--- config.mk ---
export PLATFORM = ihp-sg13g2
export DESIGN_NAME = counter_arbiter
export DESIGN_NICKNAME = d
export VERILOG_FILES = /design/src/rtl/counter_arbiter_pkg.sv /design/src/rtl/interval_counter.sv /design/src/rtl/counter_arbiter.sv
export SDC_FILE = /design/constraint.sdc
export NUM_CORES = 1
export LEC_CHECK = 0
export BUFFER_PORTS_ARGS = -buffer_cell sg13g2_buf_4
export CAP_MARGIN = 20
export CORE_AREA = 35 35 98 101
export CTS_CLUSTER_SIZE = 4
export DETAILED_ROUTE_END_ITERATION = 8
export DIE_AREA = 0 0 133 136
export PLACE_DENSITY_LB_ADDON = 0.1
export SYNTH_ARGS = -nofsm -noshare
export SYNTH_HDL_FRONTEND = slang
export SYNTH_SLANG_ARGS = --single-unit
--- constraint.sdc ---
create_clock -name clock -period 1.2 [get_ports clock]
set_clock_uncertainty 0.1 [all_clocks]
set_input_delay 0.12 -clock clock [delete_from_list [all_inputs] [get_ports clock]]
set_output_delay 0.12 -clock clock [all_outputs]
set_load 0.01 [all_outputs]
--- src/rtl/counter_arbiter_pkg.sv ---
// Shared definitions for the counter arbiter: FSM state encoding and an
// index-width helper used to size owner/pointer fields.
package counter_arbiter_pkg;

  typedef enum logic [1:0] {
    IDLE = 2'd0,
    RUN  = 2'd1,
    DONE = 2'd2
  } state_e;

  function automatic int clog2(input int n);
    int r;
    r = 0;
    for (int i = 0; i < 31; i++)
      if ((1 << i) < n) r = i + 1;
    return r;
  endfunction

endpackage

--- src/rtl/interval_counter.sv ---
// WIDTH-bit up-counter with synchronous clear (priority) and enable.
module interval_counter #(
  parameter int WIDTH = 4
) (
  input  logic             clock,
  input  logic             reset,
  input  logic             clr,
  input  logic             en,
  output logic [WIDTH-1:0] count
);

  logic [WIDTH-1:0] count_q, count_d;

  always_comb begin
    count_d = count_q;
    if (clr)     count_d = '0;
    else if (en) count_d = count_q + WIDTH'(1);
  end

  always_ff @(posedge clock or negedge reset) begin
    if (!reset) count_q <= '0;
    else        count_q <= count_d;
  end

  assign count = count_q;

endmodule

--- src/rtl/counter_arbiter.sv ---
// Round-robin arbiter that lends one shared interval counter to NREQ
// requesters; the grantee keeps it until its interval completes or it withdraws.
module counter_arbiter
  import counter_arbiter_pkg::*;
#(
  parameter  int NREQ  = 4,
  parameter  int WIDTH = 4,
  localparam int IW    = clog2(NREQ)
) (
  input  logic                  clock,
  input  logic                  reset,
  input  logic [NREQ-1:0]       req,
  input  logic [NREQ*WIDTH-1:0] len,
  output logic [NREQ-1:0]       gnt,
  output logic                  busy,
  output logic                  done,
  output logic                  abort,
  output logic [IW-1:0]         owner,
  output logic [WIDTH-1:0]      count_out
);

  state_e           state_q, state_d;
  logic [NREQ-1:0]  gnt_q, gnt_d;
  logic [IW-1:0]    owner_q, owner_d;
  logic [IW-1:0]    ptr_q, ptr_d;
  logic [WIDTH-1:0] len_q, len_d;
  logic             abort_q, abort_d;
  logic             cnt_clr, cnt_en;

  logic [IW-1:0]    win, ptr_nx;
  logic [IW:0]      idx;
  logic             found;

  // First requester at or after the pointer, wrapping modulo NREQ.
  always_comb begin
    win   = '0;
    found = 1'b0;
    idx   = '0;
    for (int i = 0; i < NREQ; i++) begin
      idx = {1'b0, ptr_q} + (IW+1)'(i);
      if (idx >= (IW+1)'(NREQ)) idx = idx - (IW+1)'(NREQ);
      if (!found && req[idx[IW-1:0]]) begin
        found = 1'b1;
        win   = idx[IW-1:0];
      end
    end
  end

  assign ptr_nx = (owner_q == IW'(NREQ-1)) ? '0 : owner_q + IW'(1);

  always_comb begin
    state_d = state_q;
    gnt_d   = gnt_q;
    owner_d = owner_q;
    ptr_d   = ptr_q;
    len_d   = len_q;
    abort_d = 1'b0;
    cnt_clr = 1'b0;
    cnt_en  = 1'b0;
    case (state_q)
      IDLE: begin
        if (found) begin
          gnt_d      = '0;
          gnt_d[win] = 1'b1;
          owner_d    = win;
          len_d      = len[win*WIDTH +: WIDTH];
          cnt_clr    = 1'b1;
          state_d    = RUN;
        end
      end
      RUN: begin
        // Withdrawal wins over completion on the same edge.
        if (!req[owner_q]) begin
          gnt_d   = '0;
          abort_d = 1'b1;
          ptr_d   = ptr_nx;
          state_d = IDLE;
        end else if (count_out == len_q) begin
          state_d = DONE;
        end else begin
          cnt_en = 1'b1;
        end
      end
      DONE: begin
        gnt_d   = '0;
        ptr_d   = ptr_nx;
        state_d = IDLE;
      end
      default: state_d = IDLE;
    endcase
  end

  always_ff @(posedge clock or negedge reset) begin
    if (!reset) begin
      state_q <= IDLE;
      gnt_q   <= '0;
      owner_q <= '0;
      ptr_q   <= '0;
      len_q   <= '0;
      abort_q <= 1'b0;
    end else begin
      state_q <= state_d;
      gnt_q   <= gnt_d;
      owner_q <= owner_d;
      ptr_q   <= ptr_d;
      len_q   <= len_d;
      abort_q <= abort_d;
    end
  end

  interval_counter #(.WIDTH(WIDTH)) u_cnt (
    .clock (clock),
    .reset (reset),
    .clr   (cnt_clr),
    .en    (cnt_en),
    .count (count_out)
  );

  assign gnt   = gnt_q;
  assign busy  = (state_q != IDLE);
  assign done  = (state_q == DONE);
  assign abort = abort_q;
  assign owner = owner_q;

endmodule

After elaboration in Yosys (flattened, before gate mapping)
Index checks and enable logic that the tools add are counted.
Operators by class
  add/subtract/negate cells: 9
  $mul: 0
  div/mod/pow operators: 0
  order comparisons: 11
  equality and inequality tests: 7
  shift operators: 1
  mux-type cells: 43
  bitwise operators: 0
  reductions and logical operators: 16
Operators with widths (count)
  $mux 2: 13
  $lt 2x3->1 const B: 6
  $mux 1: 17
  $mux 4: 4
  $shiftx 16x5->4: 1
  $pmux 4 s3: 1
  $bmux 1 s2: 5
  $ge 3x3->1 const B: 3
  $pmux 2 s2: 2
  $sub 2x1->2 const B: 4
  $add 2x2->3 const B: 2
  $reduce_and 2->1: 3
  $reduce_bool 2->1: 3
  $add 4x1->4 const B: 1
  $eq 2x2->1 const B: 2
  $eq 4x4->1: 1
  $logic_and 1x1->1: 4
  $ne 2x2->1 const B: 2
  $add 2x1->3 const B: 1
  $ge 2x3->1 const B: 1
  $logic_not 1->1: 3
  $ne 3x3->1 const B: 1
  $reduce_and 3->1: 1
  $reduce_bool 3->1: 1
  other kinds (5): 5
Word-level totals
  flip-flop bits (word level): 19
  latch bits: 0
  bits in writable memories: 0
  memory bits (read-only): 0
  input port bits: 22
  output and inout bits: 13
  logic and storage cells: 94
  memories kept: 0

Logic depth before layout (Yosys ltp)
Gate-level depths: netlist of run 1.
  depth in word-level cells: 20
  mapped depth: 6

By module
From an unflattened synthesis of run 1, not the netlist that was laid out.
Unflattened totals
  cells, all modules: 127
  area total of the unflattened synthesis: 2015.8 sq um
By module, submodules not included
  counter_arbiter: times used 1, cells each 112, area each 1705.5 sq um
  interval_counter: times used 1, cells each 15, area each 310.3 sq um

Worst setup path before layout of run 1
No wires, ideal clock.
  path type: reg2reg
  start: register owner_q[0] (netlist: owner[0])
  end: register u_cnt.count_q[3] (netlist: u_cnt.count[3])
  data arrival time: 0.920 ns
  slack: 0.056 ns
  stages on the path, launching flop included: 6
  path buffers: 0
  clock period less this slack: 1.144 ns
  cells stage by stage: dfrbpq_1 > mux4_1 > nand3_1 > or4_1 > nand3_1 > o21ai_1
Between the ends
  cells in the longest elaborated chain, start to end: 5
Ends and longest elaborated chain
  from (decl): line counter_arbiter.sv:24  | logic [IW-1:0] owner_q, owner_d;
  from (signal assigned): line counter_arbiter.sv:104  | owner_q <= owner_d;
  $bmux 1 s2: line counter_arbiter.sv:73  | if (!req[owner_q]) begin
  $mux 1 (not written as such): line counter_arbiter.sv:73
  $mux 1: line counter_arbiter.sv:73
  $mux 1: line counter_arbiter.sv:60  | case (state_q)
  $reduce_bool 2->1 (no source line)
  to (signal assigned): line interval_counter.sv:22  | else count_q <= count_d;
  to (decl): line interval_counter.sv:12  | logic [WIDTH-1:0] count_q, count_d;
Every way passes these cells. The select of a mux whose other input is x is not followed.
A chain may end at the register's enable or synchronous reset.

Worst setup path in the final report of run 1
Same ends and word-level chain as after synthesis.

==> results of run 1 <==
==> worst max-delay path: cells and delay by family, from the launching register on <==
kind,cells,cell delay (ns)
simple gates,3,0.47
flops,1,0.20
compound gates,1,0.05
mux,1,0.22
==> placed cells by master, fill, tap and decap left out <==
cell | Yosys | final
sg13g2_buf_1 | 1 | 14
sg13g2_or2_1 | 2 | 2
sg13g2_a21oi_1 | 4 | 4
sg13g2_mux4_1 | 1 | 1
sg13g2_inv_1 | 9 | 9
sg13g2_nor2_1 | 13 | 13
sg13g2_nand2b_1 | 1 | 1
sg13g2_xnor2_1 | 2 | 2
sg13g2_nand2_2 | 1 | 1
sg13g2_nand3_1 | 4 | 4
sg13g2_dlygate4sd3_1 | 0 | 1
sg13g2_xor2_1 | 5 | 5
sg13g2_a21o_1 | 5 | 5
sg13g2_inv_2 | 0 | 1
sg13g2_a22oi_1 | 8 | 8
sg13g2_or3_2 | 1 | 1
sg13g2_dfrbpq_2 | 0 | 2
sg13g2_dfrbpq_1 | 19 | 17
sg13g2_nor3_2 | 1 | 1
sg13g2_nor3_1 | 2 | 2
sg13g2_and2_1 | 11 | 11
sg13g2_a221oi_1 | 5 | 5
sg13g2_nand2_1 | 5 | 5
sg13g2_buf_4 | 1 | 34
sg13g2_nor4_2 | 2 | 2
sg13g2_nor2b_1 | 3 | 3
sg13g2_mux2_1 | 1 | 1
sg13g2_o21ai_1 | 6 | 6
sg13g2_buf_2 | 0 | 8
sg13g2_or4_1 | 1 | 1
==> final timing paths <==
| kind | slack, ns | from | endpoint | depth (start not counted) |
|---|---|---|---|---|
| worst max-delay path | 0.04 | owner[0] | u_cnt.count[3] | 5 |
| worst min-delay path | 0.06 | len[3] | len_q[3] | 3 |
| worst max register to register | 0.04 | owner[0] | u_cnt.count[3] | 5 |
| worst min register to register | 0.22 | gnt[3] | gnt[3] | 1 |
| max in group asynchronous | 0.32 | reset | u_cnt.count[2] | 3 |
| min in group asynchronous | 0.39 | reset | gnt[0] | 2 |
==> kinds of logic (layout without fill, tap and decap cells) <==
group | count (synthesis) | after routing | share of synthesized area (%)
buffers and inverters | 12 | 67 | 4.874
xor gates and xnor gates | 7 | 7 | 5.249
DFF | 19 | 19 | 48.09
AOI/OAI and AO/OA | 28 | 28 | 16.20
and+or+nand+nor | 47 | 47 | 22.68
muxes | 2 | 2 | 2.906
==> final cells by class <==
class	count	area [sq um]
Sequential cell	19	934.4
Fill cell	185	1217
Timing Repair Buffer	52	638.7
Inverter	9	50.80
Clock inverter	1	5.443
Multi-Input combinational cell	84	910.8
Clock buffer	5	45.36
==> layer usage <==
layer | up-vias | track usage [%] | wire length, um
Metal5 | - | 0 | 0
Metal4 | 0 | 0 | 37
Metal3 | 8 | 6.625 | 2328
Metal2 | 434 | 7.404 | 2146
Metal1 | 528 | - | -
==> per-stage QoR <==
step | instance area (sq um) | power [mW] | hold WS, ns | TNS, ns
global route | 2586 | 2.735 | 0.04506 | -0.03116
floorplan | 1936 | 1.940 | 0.1170 | 0
finish | 2586 | 2.571 | 0.06146 | 0
CTS | 2540 | 2.577 | 0.01140 | 0
global placement | 2488 | 2.338 | 0.2000 | 0
detailed placement | 2488 | 2.357 | 0.2091 | 0
==> report_power, final <==
group          switching [mW]  internal [mW]
clock                   0.133         0.0853
combinational           0.499          0.529
sequential              0.107           1.22
==> repair_timing <==
item,4_1_cts,5_1_grt
pin swaps,1,3
hold buffers,0,1
setup buffers,0,3
gates resized for setup,1,3
setup endpoints to repair,2,8
hold endpoints to repair,0,1
==> registers in the layout, indices dropped and copies added (netlist names) <==
signal	flops
abort	1
gnt	4
len_q	4
owner	2
ptr_q	2
state_q	2
u_cnt.count	4
==> impl_metrics.prom, run 1 <==
# TYPE chip_impl_metric gauge
chip_impl_info{name="worstPathCellList",value="mux4_1 > nand3_1 > or4_1 > nand3_1 > o21ai_1"} 1
chip_impl_metric{name="post_synth_inst_count",unit=""} 115
chip_impl_metric{name="die_w",unit="um"} 133
chip_impl_metric{name="setup_slack_of_the_critical_path_after_layout",unit="ns"} 0.04101
chip_impl_metric{name="crit_path_max_fanout",unit=""} 5
chip_impl_info{name="synth_common_cells",value="19 x sg13g2_dfrbpq_1, 13 x sg13g2_nor2_1, 11 x sg13g2_and2_1, 9 x sg13g2_inv_1, 8 x sg13g2_a22oi_1"} 1
chip_impl_metric{name="synth.yosys.warnings",unit=""} 1
chip_impl_metric{name="achievable-frequency",unit="MHz"} 862.8
chip_impl_metric{name="cp.arrival",unit="ns"} 1.13
chip_impl_metric{name="std_cell_rows",unit=""} 16
chip_impl_metric{name="floorplan.tapcells",unit=""} 0
chip_impl_metric{name="timing.final.hold_violations",unit=""} 0
chip_impl_metric{name="post_route_cells_drive_above_1_share",unit="%"} 29.41
chip_impl_metric{name="irDropWorstVdd",unit="mV"} 20.57
chip_impl_metric{name="dp.final_hpwl",unit="mm"} 3.812
chip_impl_metric{name="setup_viol",unit=""} 0
chip_impl_metric{name="yosysTopAreaCellShare",unit="%"} 48.09
chip_impl_metric{name="layout-area-overhead-vs-synth",unit="%"} 33.55
chip_impl_metric{name="top_level_ports",unit=""} 35
chip_impl_metric{name="routed_wirelength",unit="mm"} 4.512
chip_impl_metric{name="tightestPinTransition",unit="ns"} 0.2509
chip_impl_info{name="tritoncts",value="built"} 1
chip_impl_metric{name="first_iter_violations",unit=""} 45
chip_impl_info{name="cp_slowest_cell",value="sg13g2_or4_1"} 1
chip_impl_metric{name="number_of_nets_still_failing_antenna_checks_after_routing",unit=""} 0
chip_impl_metric{name="grt_first_pass_wirelength",unit="mm"} 6.732
chip_impl_info{name="rsz_0062_raised_after_global_routing",value="true"} 1
chip_impl_metric{name="grt_overflow",unit=""} 0
chip_impl_metric{name="post-route-util",unit="%"} 67.99
chip_impl_metric{name="finalMaxSlewViolations",unit=""} 0
chip_impl_metric{name="fin_crit_sh",unit="%"} 96.58
chip_impl_metric{name="min_period",unit="ns"} 1.159
chip_impl_metric{name="detail_route.vias_per_cell",unit=""} 5.706
chip_impl_metric{name="gp_congestion",unit=""} 0.5473
chip_impl_metric{name="mappedNetlistNets",unit=""} 137
chip_impl_info{name="post-synth-top-count-cell",value="sg13g2_dfrbpq_1"} 1
chip_impl_metric{name="yosys.cell_types.count",unit=""} 27
chip_impl_metric{name="initial_antenna_violation_count",unit=""} 0
chip_impl_metric{name="worstSkewPairLatency",unit="ns"} 0.19
chip_impl_metric{name="pin_count_of_the_biggest_net_entering_global_routing",unit=""} 9
chip_impl_metric{name="power.density",unit="nW/um^2"} 994.6
chip_impl_metric{name="pre_cts_ws",unit="ns"} 0.01447
chip_impl_metric{name="cts_num_sinks",unit=""} 19
chip_impl_metric{name="drt_pre_antenna_iters",unit=""} 4
chip_impl_info{name="worst_setup_path_start_kind",value="flip-flop"} 1
chip_impl_metric{name="h-tree-depth",unit=""} 2
chip_impl_metric{name="synth_area_per_cell",unit="sq um"} 16.83
chip_impl_metric{name="worstPathRequired",unit="ns"} 1.17
chip_impl_metric{name="drv_fanout",unit=""} 0
chip_impl_metric{name="final_cell_count_no_fill",unit=""} 170
chip_impl_metric{name="netlist_area",unit="sq um"} 1936
chip_impl_info{name="crit_type",value="reg -> reg"} 1
chip_impl_metric{name="drv_cap",unit=""} 0
chip_impl_metric{name="layout.nets",unit=""} 193
chip_impl_metric{name="routed_wire_length_per_instance",unit="um"} 26.54
chip_impl_info{name="min-delay-path-class",value="in -> reg"} 1
chip_impl_info{name="ys_dominant_reg_cell",value="sg13g2_dfrbpq_1"} 1
chip_impl_metric{name="total_clock_buffers_created_by_cts",unit=""} 5
chip_impl_metric{name="leakagePower",unit="nW"} 96.47
chip_impl_metric{name="ctsLongestPathBuffers",unit=""} 2
chip_impl_metric{name="max_slew_margin",unit="%"} 89.99
chip_impl_info{name="timing.critical_path.to_type",value="flip-flop"} 1
chip_impl_metric{name="start_util",unit="%"} 50.91
chip_impl_info{name="netlist_top_cells_area",value="sg13g2_dfrbpq_1 48%, sg13g2_and2_1 5.2%, sg13g2_nor2_1 4.9%, sg13g2_a22oi_1 4.5%, sg13g2_a221oi_1 3.7%"} 1
chip_impl_metric{name="synth_seq_cells",unit=""} 19
chip_impl_metric{name="drcViolationCount",unit=""} 0
chip_impl_metric{name="port-buffer-count",unit=""} 34
chip_impl_metric{name="first_global_vias",unit=""} 995
chip_impl_metric{name="numPlacedInstances",unit=""} 160
chip_impl_info{name="cell_accounting_for_the_most_synthesized_area",value="sg13g2_dfrbpq_1"} 1
chip_impl_info{name="status",value="finished clean"} 1
chip_impl_metric{name="core",unit="sq um"} 3803
chip_impl_metric{name="diodes",unit=""} 0
chip_impl_metric{name="dr_vias",unit=""} 970
chip_impl_metric{name="grtUsageTotal",unit="%"} 3.492
chip_impl_metric{name="critPathMaxStageDelay",unit="ns"} 0.24
chip_impl_info{name="timing.critical_path.mode_cell",value="sg13g2_nand3_1"} 1
chip_impl_metric{name="die_height",unit="um"} 136
chip_impl_metric{name="design.die.area",unit="sq um"} 18090
chip_impl_info{name="clock-root-buffer",value="sg13g2_buf_2"} 1
chip_impl_metric{name="path_clk_slew",unit="ns"} 0.06
chip_impl_metric{name="ys_seq_area_share",unit="%"} 48.09
(Power assumes the default switching activity.)
==> inputs of run 2 (changes only) <==
CTS_CLUSTER_SIZE = 6   (was 4)
clock period = 1.25 ns   (was 1.2 ns; I/O delays follow)
==> run 2 against run 1 <==
  * Sequential power down 4%
  * Count of clock-buffer cells in the layout unchanged
  * Via count down 2.2%
  * Worst hold slack worse by 0.0036 ns
  * Sequential share of layout area up 0.35 points
  * Power down 4.2%
  * Cell count down 2.9%
  * Critical endpoint is now len_q[2]
  * Maximum frequency down 2.4%
==> impl_metrics.prom, run 2 (synthesis results as in run 1) <==
# TYPE chip_impl_metric gauge
chip_impl_info{name="status",value="finished clean"} 1
chip_impl_metric{name="drv_cap",unit=""} 0
chip_impl_metric{name="gp_congestion",unit=""} 0.5464
chip_impl_metric{name="top_level_ports",unit=""} 35
chip_impl_metric{name="setup_slack_of_the_critical_path_after_layout",unit="ns"} 0.06283
chip_impl_metric{name="detail_route.vias_per_cell",unit=""} 5.752
chip_impl_metric{name="grt_first_pass_wirelength",unit="mm"} 7.056
chip_impl_metric{name="routed_wire_length_per_instance",unit="um"} 28.17
chip_impl_metric{name="timing.hold.worst_path_depth",unit=""} 3
chip_impl_metric{name="min_period",unit="ns"} 1.187
chip_impl_metric{name="diodes",unit=""} 0
chip_impl_metric{name="worstPathRequired",unit="ns"} 1.20
chip_impl_metric{name="die_height",unit="um"} 136
chip_impl_metric{name="initial_antenna_violation_count",unit=""} 0
chip_impl_metric{name="dp.final_hpwl",unit="mm"} 3.893
chip_impl_metric{name="grtUsageTotal",unit="%"} 3.653
chip_impl_metric{name="power.share.sequential",unit="%"} 51.9
chip_impl_metric{name="ctsLongestPathBuffers",unit=""} 2
chip_impl_info{name="tritoncts",value="built"} 1
chip_impl_metric{name="path_clk_slew",unit="ns"} 0.06
chip_impl_info{name="timing.critical_path.to_type",value="flip-flop"} 1
chip_impl_metric{name="irDropWorstVdd",unit="mV"} 6.818
chip_impl_metric{name="layout-area-overhead-vs-synth",unit="%"} 31.77
chip_impl_info{name="min-delay-path-class",value="in -> reg"} 1
chip_impl_metric{name="pwr-share-comb",unit="%"} 39.6
chip_impl_metric{name="timing.reg2reg.worst_path_depth",unit=""} 6
chip_impl_metric{name="first_iter_violations",unit=""} 54
chip_impl_metric{name="multiInputGateArea",unit="sq um"} 910.8
chip_impl_metric{name="layout.nets",unit=""} 188
chip_impl_metric{name="power.density",unit="nW/um^2"} 965.3
chip_impl_metric{name="cts_num_sinks",unit=""} 19
chip_impl_metric{name="total_clock_buffers_created_by_cts",unit=""} 5
chip_impl_metric{name="dr_vias",unit=""} 949
chip_impl_metric{name="p_clk_share",unit="%"} 8.5
chip_impl_metric{name="leakagePower",unit="nW"} 98.28
chip_impl_metric{name="die_w",unit="um"} 133
chip_impl_metric{name="design.die.area",unit="sq um"} 18090
chip_impl_metric{name="internal_power",unit="mW"} 1.748
chip_impl_metric{name="crit_path_max_fanout",unit=""} 8
chip_impl_metric{name="switching_share",unit="%"} 29.01
chip_impl_metric{name="power.switching",unit="uW"} 714.4
chip_impl_metric{name="port-buffer-count",unit=""} 34
chip_impl_metric{name="fin_total_pwr",unit="mW"} 2.462
chip_impl_info{name="crit_type",value="reg -> reg"} 1
chip_impl_metric{name="worstSkewPairLatency",unit="ns"} 0.19
chip_impl_metric{name="tightestPinTransition",unit="ns"} 0.2368
chip_impl_metric{name="post_route_cells_drive_above_1_share",unit="%"} 29.09
chip_impl_metric{name="floorplan.tapcells",unit=""} 0
chip_impl_metric{name="drv_fanout",unit=""} 0
chip_impl_info{name="worst_setup_path_start_kind",value="flip-flop"} 1
chip_impl_metric{name="setup_viol",unit=""} 0
chip_impl_metric{name="pin_count_of_the_biggest_net_entering_global_routing",unit=""} 9
chip_impl_metric{name="start_util",unit="%"} 50.91
chip_impl_info{name="layout.cells.most_common",value="sg13g2_buf_4"} 1
chip_impl_metric{name="finalMaxSlewViolations",unit=""} 0
chip_impl_metric{name="max_slew_margin",unit="%"} 90.56
chip_impl_metric{name="grt_overflow",unit=""} 0
chip_impl_metric{name="fill_cells",unit=""} 178
chip_impl_metric{name="h-tree-depth",unit=""} 2
chip_impl_metric{name="timing.final.hold_violations",unit=""} 0
chip_impl_metric{name="cp.arrival",unit="ns"} 1.13
chip_impl_metric{name="drcViolationCount",unit=""} 0
chip_impl_metric{name="std_cell_rows",unit=""} 16
chip_impl_metric{name="fin_crit_sh",unit="%"} 94.97
chip_impl_metric{name="dpl_cell_area",unit="sq um"} 2459
chip_impl_metric{name="routed_wirelength",unit="mm"} 4.648
chip_impl_metric{name="achievable-frequency",unit="MHz"} 842.3
chip_impl_info{name="highest_count_cells_in_the_layout_ignoring_fill_and_taps",value="35 x sg13g2_buf_4, 19 x sg13g2_dfrbpq_1, 13 x sg13g2_nor2_1, 11 x sg13g2_and2_1, 10 x sg13g2_inv_1"} 1
chip_impl_metric{name="drt_pre_antenna_iters",unit=""} 3
chip_impl_metric{name="seq_area",unit="sq um"} 930.8
chip_impl_metric{name="pre_cts_ws",unit="ns"} 0.07992
chip_impl_metric{name="postLayoutCellArea",unit="sq um"} 2551
chip_impl_metric{name="number_of_nets_still_failing_antenna_checks_after_routing",unit=""} 0
chip_impl_metric{name="core",unit="sq um"} 3803
chip_impl_info{name="clock-root-buffer",value="sg13g2_buf_2"} 1
chip_impl_metric{name="first_global_vias",unit=""} 1012
## run 2: cell count changes in the layout (fill, tap and decap cells not counted)
| cell | change |
|---|---|
| sg13g2_inv_2 | -1 |
| sg13g2_dfrbpq_2 | -2 |
| sg13g2_inv_1 | +1 |
| sg13g2_buf_1 | -6 |
| sg13g2_buf_4 | +1 |
| sg13g2_dfrbpq_1 | +2 |
## run 2: path summary, 6_finish.rpt
kind	startpoint	to	slack (ns)
min in group asynchronous	reset	len_q[2]	0.40
max reg2reg	ptr_q[1]	len_q[2]	0.06
min	len[3]	len_q[3]	0.06
max	ptr_q[1]	len_q[2]	0.06
max in group asynchronous	reset	owner[0]	0.37
min reg2reg	gnt[1]	gnt[1]	0.21
## run 2: worst max-delay path, stage by stage, from the launching register on
cell             delay, ns
sg13g2_dfrbpq_1       0.23
sg13g2_nand2_1        0.09
sg13g2_a21o_1         0.14
sg13g2_nand3_1        0.08
sg13g2_buf_2          0.14
sg13g2_a22oi_1        0.09
sg13g2_a221oi_1       0.17
## run 2: routing by layer
| metal | up-vias | global-route usage (%) | wire, um |
|---|---|---|---|
| Metal4 | 0 | 0 | 62 |
| Metal5 | - | 0 | 0 |
| Metal3 | 7 | 6.390 | 2296 |
| Metal2 | 424 | 8.443 | 2289 |
| Metal1 | 518 | - | - |
## run 2: timing repair
action,CTS,global route
endpoints found under the setup margin,0,5
setup buffers,0,2
endpoints found under the hold margin,0,3
hold buffers,0,1
gates resized for setup,0,1
## run 2: power groups by stage
stage,registers [mW],clock network (mW),logic [mW]
floorplan,1.30,0,0.561
global placement,1.29,0,0.942
detailed placement,1.29,0,0.962
CTS,1.28,0.219,0.965
global route,1.30,0.241,1.08
finish,1.28,0.210,0.975
## run 2: cell type report
class                           instances  area share [%]
Clock buffer                            5           1.778
Inverter                                9           1.920
Timing Repair Buffer                   47           23.90
Sequential cell                        19           36.49
Multi-Input combinational cell         84           35.70
Clock inverter                          1          0.2134
## run 2: metrics by stage
step / utilization [%] / TNS [ns] / hold WS [ns] / std cells
global placement: 64.65 / 0 / 0.1885 / 156
detailed placement: 64.65 / 0 / 0.1949 / 156
CTS: 65.98 / 0 / 0.01303 / 162
global route: 67.08 / -0.001587 / 0.03612 / 165
finish: 67.08 / 0 / 0.05785 / 165
floorplan: - / 0 / 0.1220 / 115
==> inputs of run 3 (changes only) <==
PLACE_DENSITY = 0.86   (was not set)
PLACE_DENSITY_LB_ADDON = not set   (was 0.1)
==> run 3 against run 2 <==
  * Register-to-register slack about the same
  * First-iteration DRC count down 13%
  * Sequential cell count did not move
  * Count of clock-buffer cells in the layout is the same
  * Sequential share of layout area rose by 0.13 points
  * Maximum frequency hardly changed
  * Worst setup slack better by 0.00065 ns
  * Via count decreased by 1.3%
  * Sequential power barely moved
  * Global-route usage hardly changed
  * Die area unchanged
  * Combinational power down 1%
  * Critical path type unchanged
  * Largest power group unchanged
==> impl_metrics.prom, run 3 (synthesis results as in run 1) <==
# TYPE chip_impl_metric gauge
chip_impl_info{name="status",value="finished clean"} 1
chip_impl_metric{name="worstPathRequired",unit="ns"} 1.22
chip_impl_metric{name="initial_antenna_violation_count",unit=""} 0
chip_impl_metric{name="first_iter_violations",unit=""} 47
chip_impl_info{name="endpoint",value="gnt[0]"} 1
chip_impl_metric{name="grtUsageTotal",unit="%"} 3.603
chip_impl_metric{name="dpl_cell_area",unit="sq um"} 2449
chip_impl_metric{name="detail_route.vias_per_cell",unit=""} 5.713
chip_impl_info{name="layout.cells.most_common",value="sg13g2_buf_4"} 1
chip_impl_info{name="r2r_end",value="gnt[0]"} 1
chip_impl_metric{name="worstSkewPairLatency",unit="ns"} 0.19
chip_impl_metric{name="crit_path_max_fanout",unit=""} 4
chip_impl_metric{name="drv_fanout",unit=""} 0
chip_impl_metric{name="fin_total_pwr",unit="mW"} 2.447
chip_impl_metric{name="top_level_ports",unit=""} 35
chip_impl_info{name="r2r-start",value="owner[0]"} 1
chip_impl_metric{name="finalMaxSlewViolations",unit=""} 0
chip_impl_metric{name="achievable-frequency",unit="MHz"} 842.8
chip_impl_metric{name="setup_viol",unit=""} 0
chip_impl_metric{name="fin_crit_sh",unit="%"} 94.92
chip_impl_metric{name="dr_vias",unit=""} 937
chip_impl_metric{name="drcViolationCount",unit=""} 0
chip_impl_metric{name="min_period",unit="ns"} 1.187
chip_impl_metric{name="drv_cap",unit=""} 0
chip_impl_metric{name="seq_area",unit="sq um"} 930.8
chip_impl_metric{name="cp.arrival",unit="ns"} 1.16
chip_impl_metric{name="max_slew_margin",unit="%"} 89.69
chip_impl_metric{name="irDropWorstVdd",unit="mV"} 7.829
chip_impl_metric{name="layout-area-overhead-vs-synth",unit="%"} 31.30
chip_impl_metric{name="std_cell_rows",unit=""} 16
chip_impl_info{name="tritoncts",value="built"} 1
chip_impl_metric{name="routed_wirelength",unit="mm"} 4.560
chip_impl_metric{name="fill_cells",unit=""} 195
chip_impl_info{name="min-delay-path-class",value="in -> reg"} 1
chip_impl_metric{name="total_clock_buffers_created_by_cts",unit=""} 5
chip_impl_metric{name="leakagePower",unit="nW"} 95.34
chip_impl_metric{name="fin_hold_ws",unit="ns"} 0.05806
chip_impl_metric{name="post_route_cells_drive_above_1_share",unit="%"} 28.66
chip_impl_metric{name="start_util",unit="%"} 50.91
chip_impl_metric{name="final.setup.tns",unit="ns"} 0
chip_impl_metric{name="number_of_nets_still_failing_antenna_checks_after_routing",unit=""} 0
chip_impl_metric{name="tightestPinTransition",unit="ns"} 0.2585
chip_impl_metric{name="design.die.area",unit="sq um"} 18090
chip_impl_info{name="highest_count_cells_in_the_layout_ignoring_fill_and_taps",value="35 x sg13g2_buf_4, 19 x sg13g2_dfrbpq_1, 13 x sg13g2_nor2_1, 11 x sg13g2_and2_1"} 1
chip_impl_metric{name="diodes",unit=""} 0
chip_impl_metric{name="multiInputGateArea",unit="sq um"} 910.8
chip_impl_metric{name="pin_count_of_the_biggest_net_entering_global_routing",unit=""} 9
chip_impl_metric{name="dp.final_hpwl",unit="mm"} 3.871
chip_impl_metric{name="grt_overflow",unit=""} 0
chip_impl_metric{name="timing.final.hold_violations",unit=""} 0
chip_impl_metric{name="grt_first_pass_wirelength",unit="mm"} 6.962
chip_impl_metric{name="layout.nets",unit=""} 187
chip_impl_metric{name="h-tree-depth",unit=""} 2
chip_impl_metric{name="power.density",unit="nW/um^2"} 962.8
chip_impl_metric{name="core",unit="sq um"} 3803
chip_impl_metric{name="first_global_vias",unit=""} 1032
chip_impl_info{name="rsz_0062_raised_after_global_routing",value="false"} 1
chip_impl_info{name="timing.critical_path.to_type",value="flip-flop"} 1
chip_impl_info{name="timing.critical_path.from",value="owner[0]"} 1
chip_impl_metric{name="timing.reg2reg.worst_path_depth",unit=""} 5
chip_impl_metric{name="routed_wire_length_per_instance",unit="um"} 27.80
chip_impl_metric{name="gp_congestion",unit=""} 0.5317
chip_impl_metric{name="cts_num_sinks",unit=""} 19
chip_impl_metric{name="die_height",unit="um"} 136
chip_impl_info{name="worst_setup_path_start_kind",value="flip-flop"} 1
chip_impl_metric{name="die_w",unit="um"} 133
chip_impl_metric{name="regToRegSetupSlack",unit="ns"} 0.06
chip_impl_metric{name="path_clk_slew",unit="ns"} 0.06
chip_impl_metric{name="port-buffer-count",unit=""} 34
chip_impl_metric{name="ctsLongestPathBuffers",unit=""} 2
chip_impl_metric{name="floorplan.tapcells",unit=""} 0
chip_impl_info{name="clock-root-buffer",value="sg13g2_buf_2"} 1
chip_impl_metric{name="postLayoutCellArea",unit="sq um"} 2542
chip_impl_info{name="crit_type",value="reg -> reg"} 1
chip_impl_metric{name="drt_pre_antenna_iters",unit=""} 4
==> run 3: cell types whose count changed in the layout (fill, tap and decap cells not counted) <==
cell	previous run	this run
sg13g2_inv_1	10	9
sg13g2_inv_2	0	1
sg13g2_buf_1	8	9
sg13g2_buf_2	8	6
==> run 3: repair_timing <==
item,CTS,global route
hold buffers,0,1
gates resized for setup,0,2
endpoints found under the hold margin,0,1
setup endpoints to repair,0,7
setup buffers,0,2
==> run 3: worst min-delay path by stage <==
stage / slack [ns] / from / endpoint / cells after the start
after global routing: 0.04 / len[3] / len_q[3] / 3
final: 0.06 / len[3] / len_q[3] / 3
after global placement: 0.18 / state_q[1] / abort / 1
after CTS: 0.01 / reset / len_q[3] / 1
after floorplan: 0.12 / reset / abort / 0
after detailed placement: 0.19 / gnt[1] / gnt[1] / 2
==> run 3: critical path, cell delays in order, from the launching register on <==
cell and delay (ns):
sg13g2_dfrbpq_1 0.22, sg13g2_mux4_1 0.24, sg13g2_nor3_1 0.16, sg13g2_nor2_1 0.14, sg13g2_and2_1 0.10, sg13g2_a21o_1 0.10
==> run 3: area by class of cell <==
type,count,area share [%]
repair buffers,46,23.55
inverters,9,1.999
flip-flops and latches,19,36.62
multi-input cells,84,35.83
clock buffers,5,1.784
clock inverters,1,0.2141
==> run 3: routing by layer <==
metal	wire length, um	track usage (%)	vias up
Metal5	0	0	-
Metal1	-	-	518
Metal2	2178	7.759	407
Metal3	2316	6.703	12
Metal4	64	0.05071	0
==> run 3: power breakdown <==
part           internal [mW]  switching, mW
Combinational          0.500          0.462
Sequential              1.16          0.117
Clock                 0.0818          0.122
==> run 3: stage by stage <==
step | cells | setup WS [ns] | utilization, %
after floorplan | 115 | 0.1063 | -
after global placement | 155 | 0.09765 | 64.41
after detailed placement | 155 | 0.06595 | 64.41
after CTS | 161 | 0.04063 | 65.74
after global routing | 164 | 0.007494 | 66.84
final | 164 | 0.06348 | 66.84
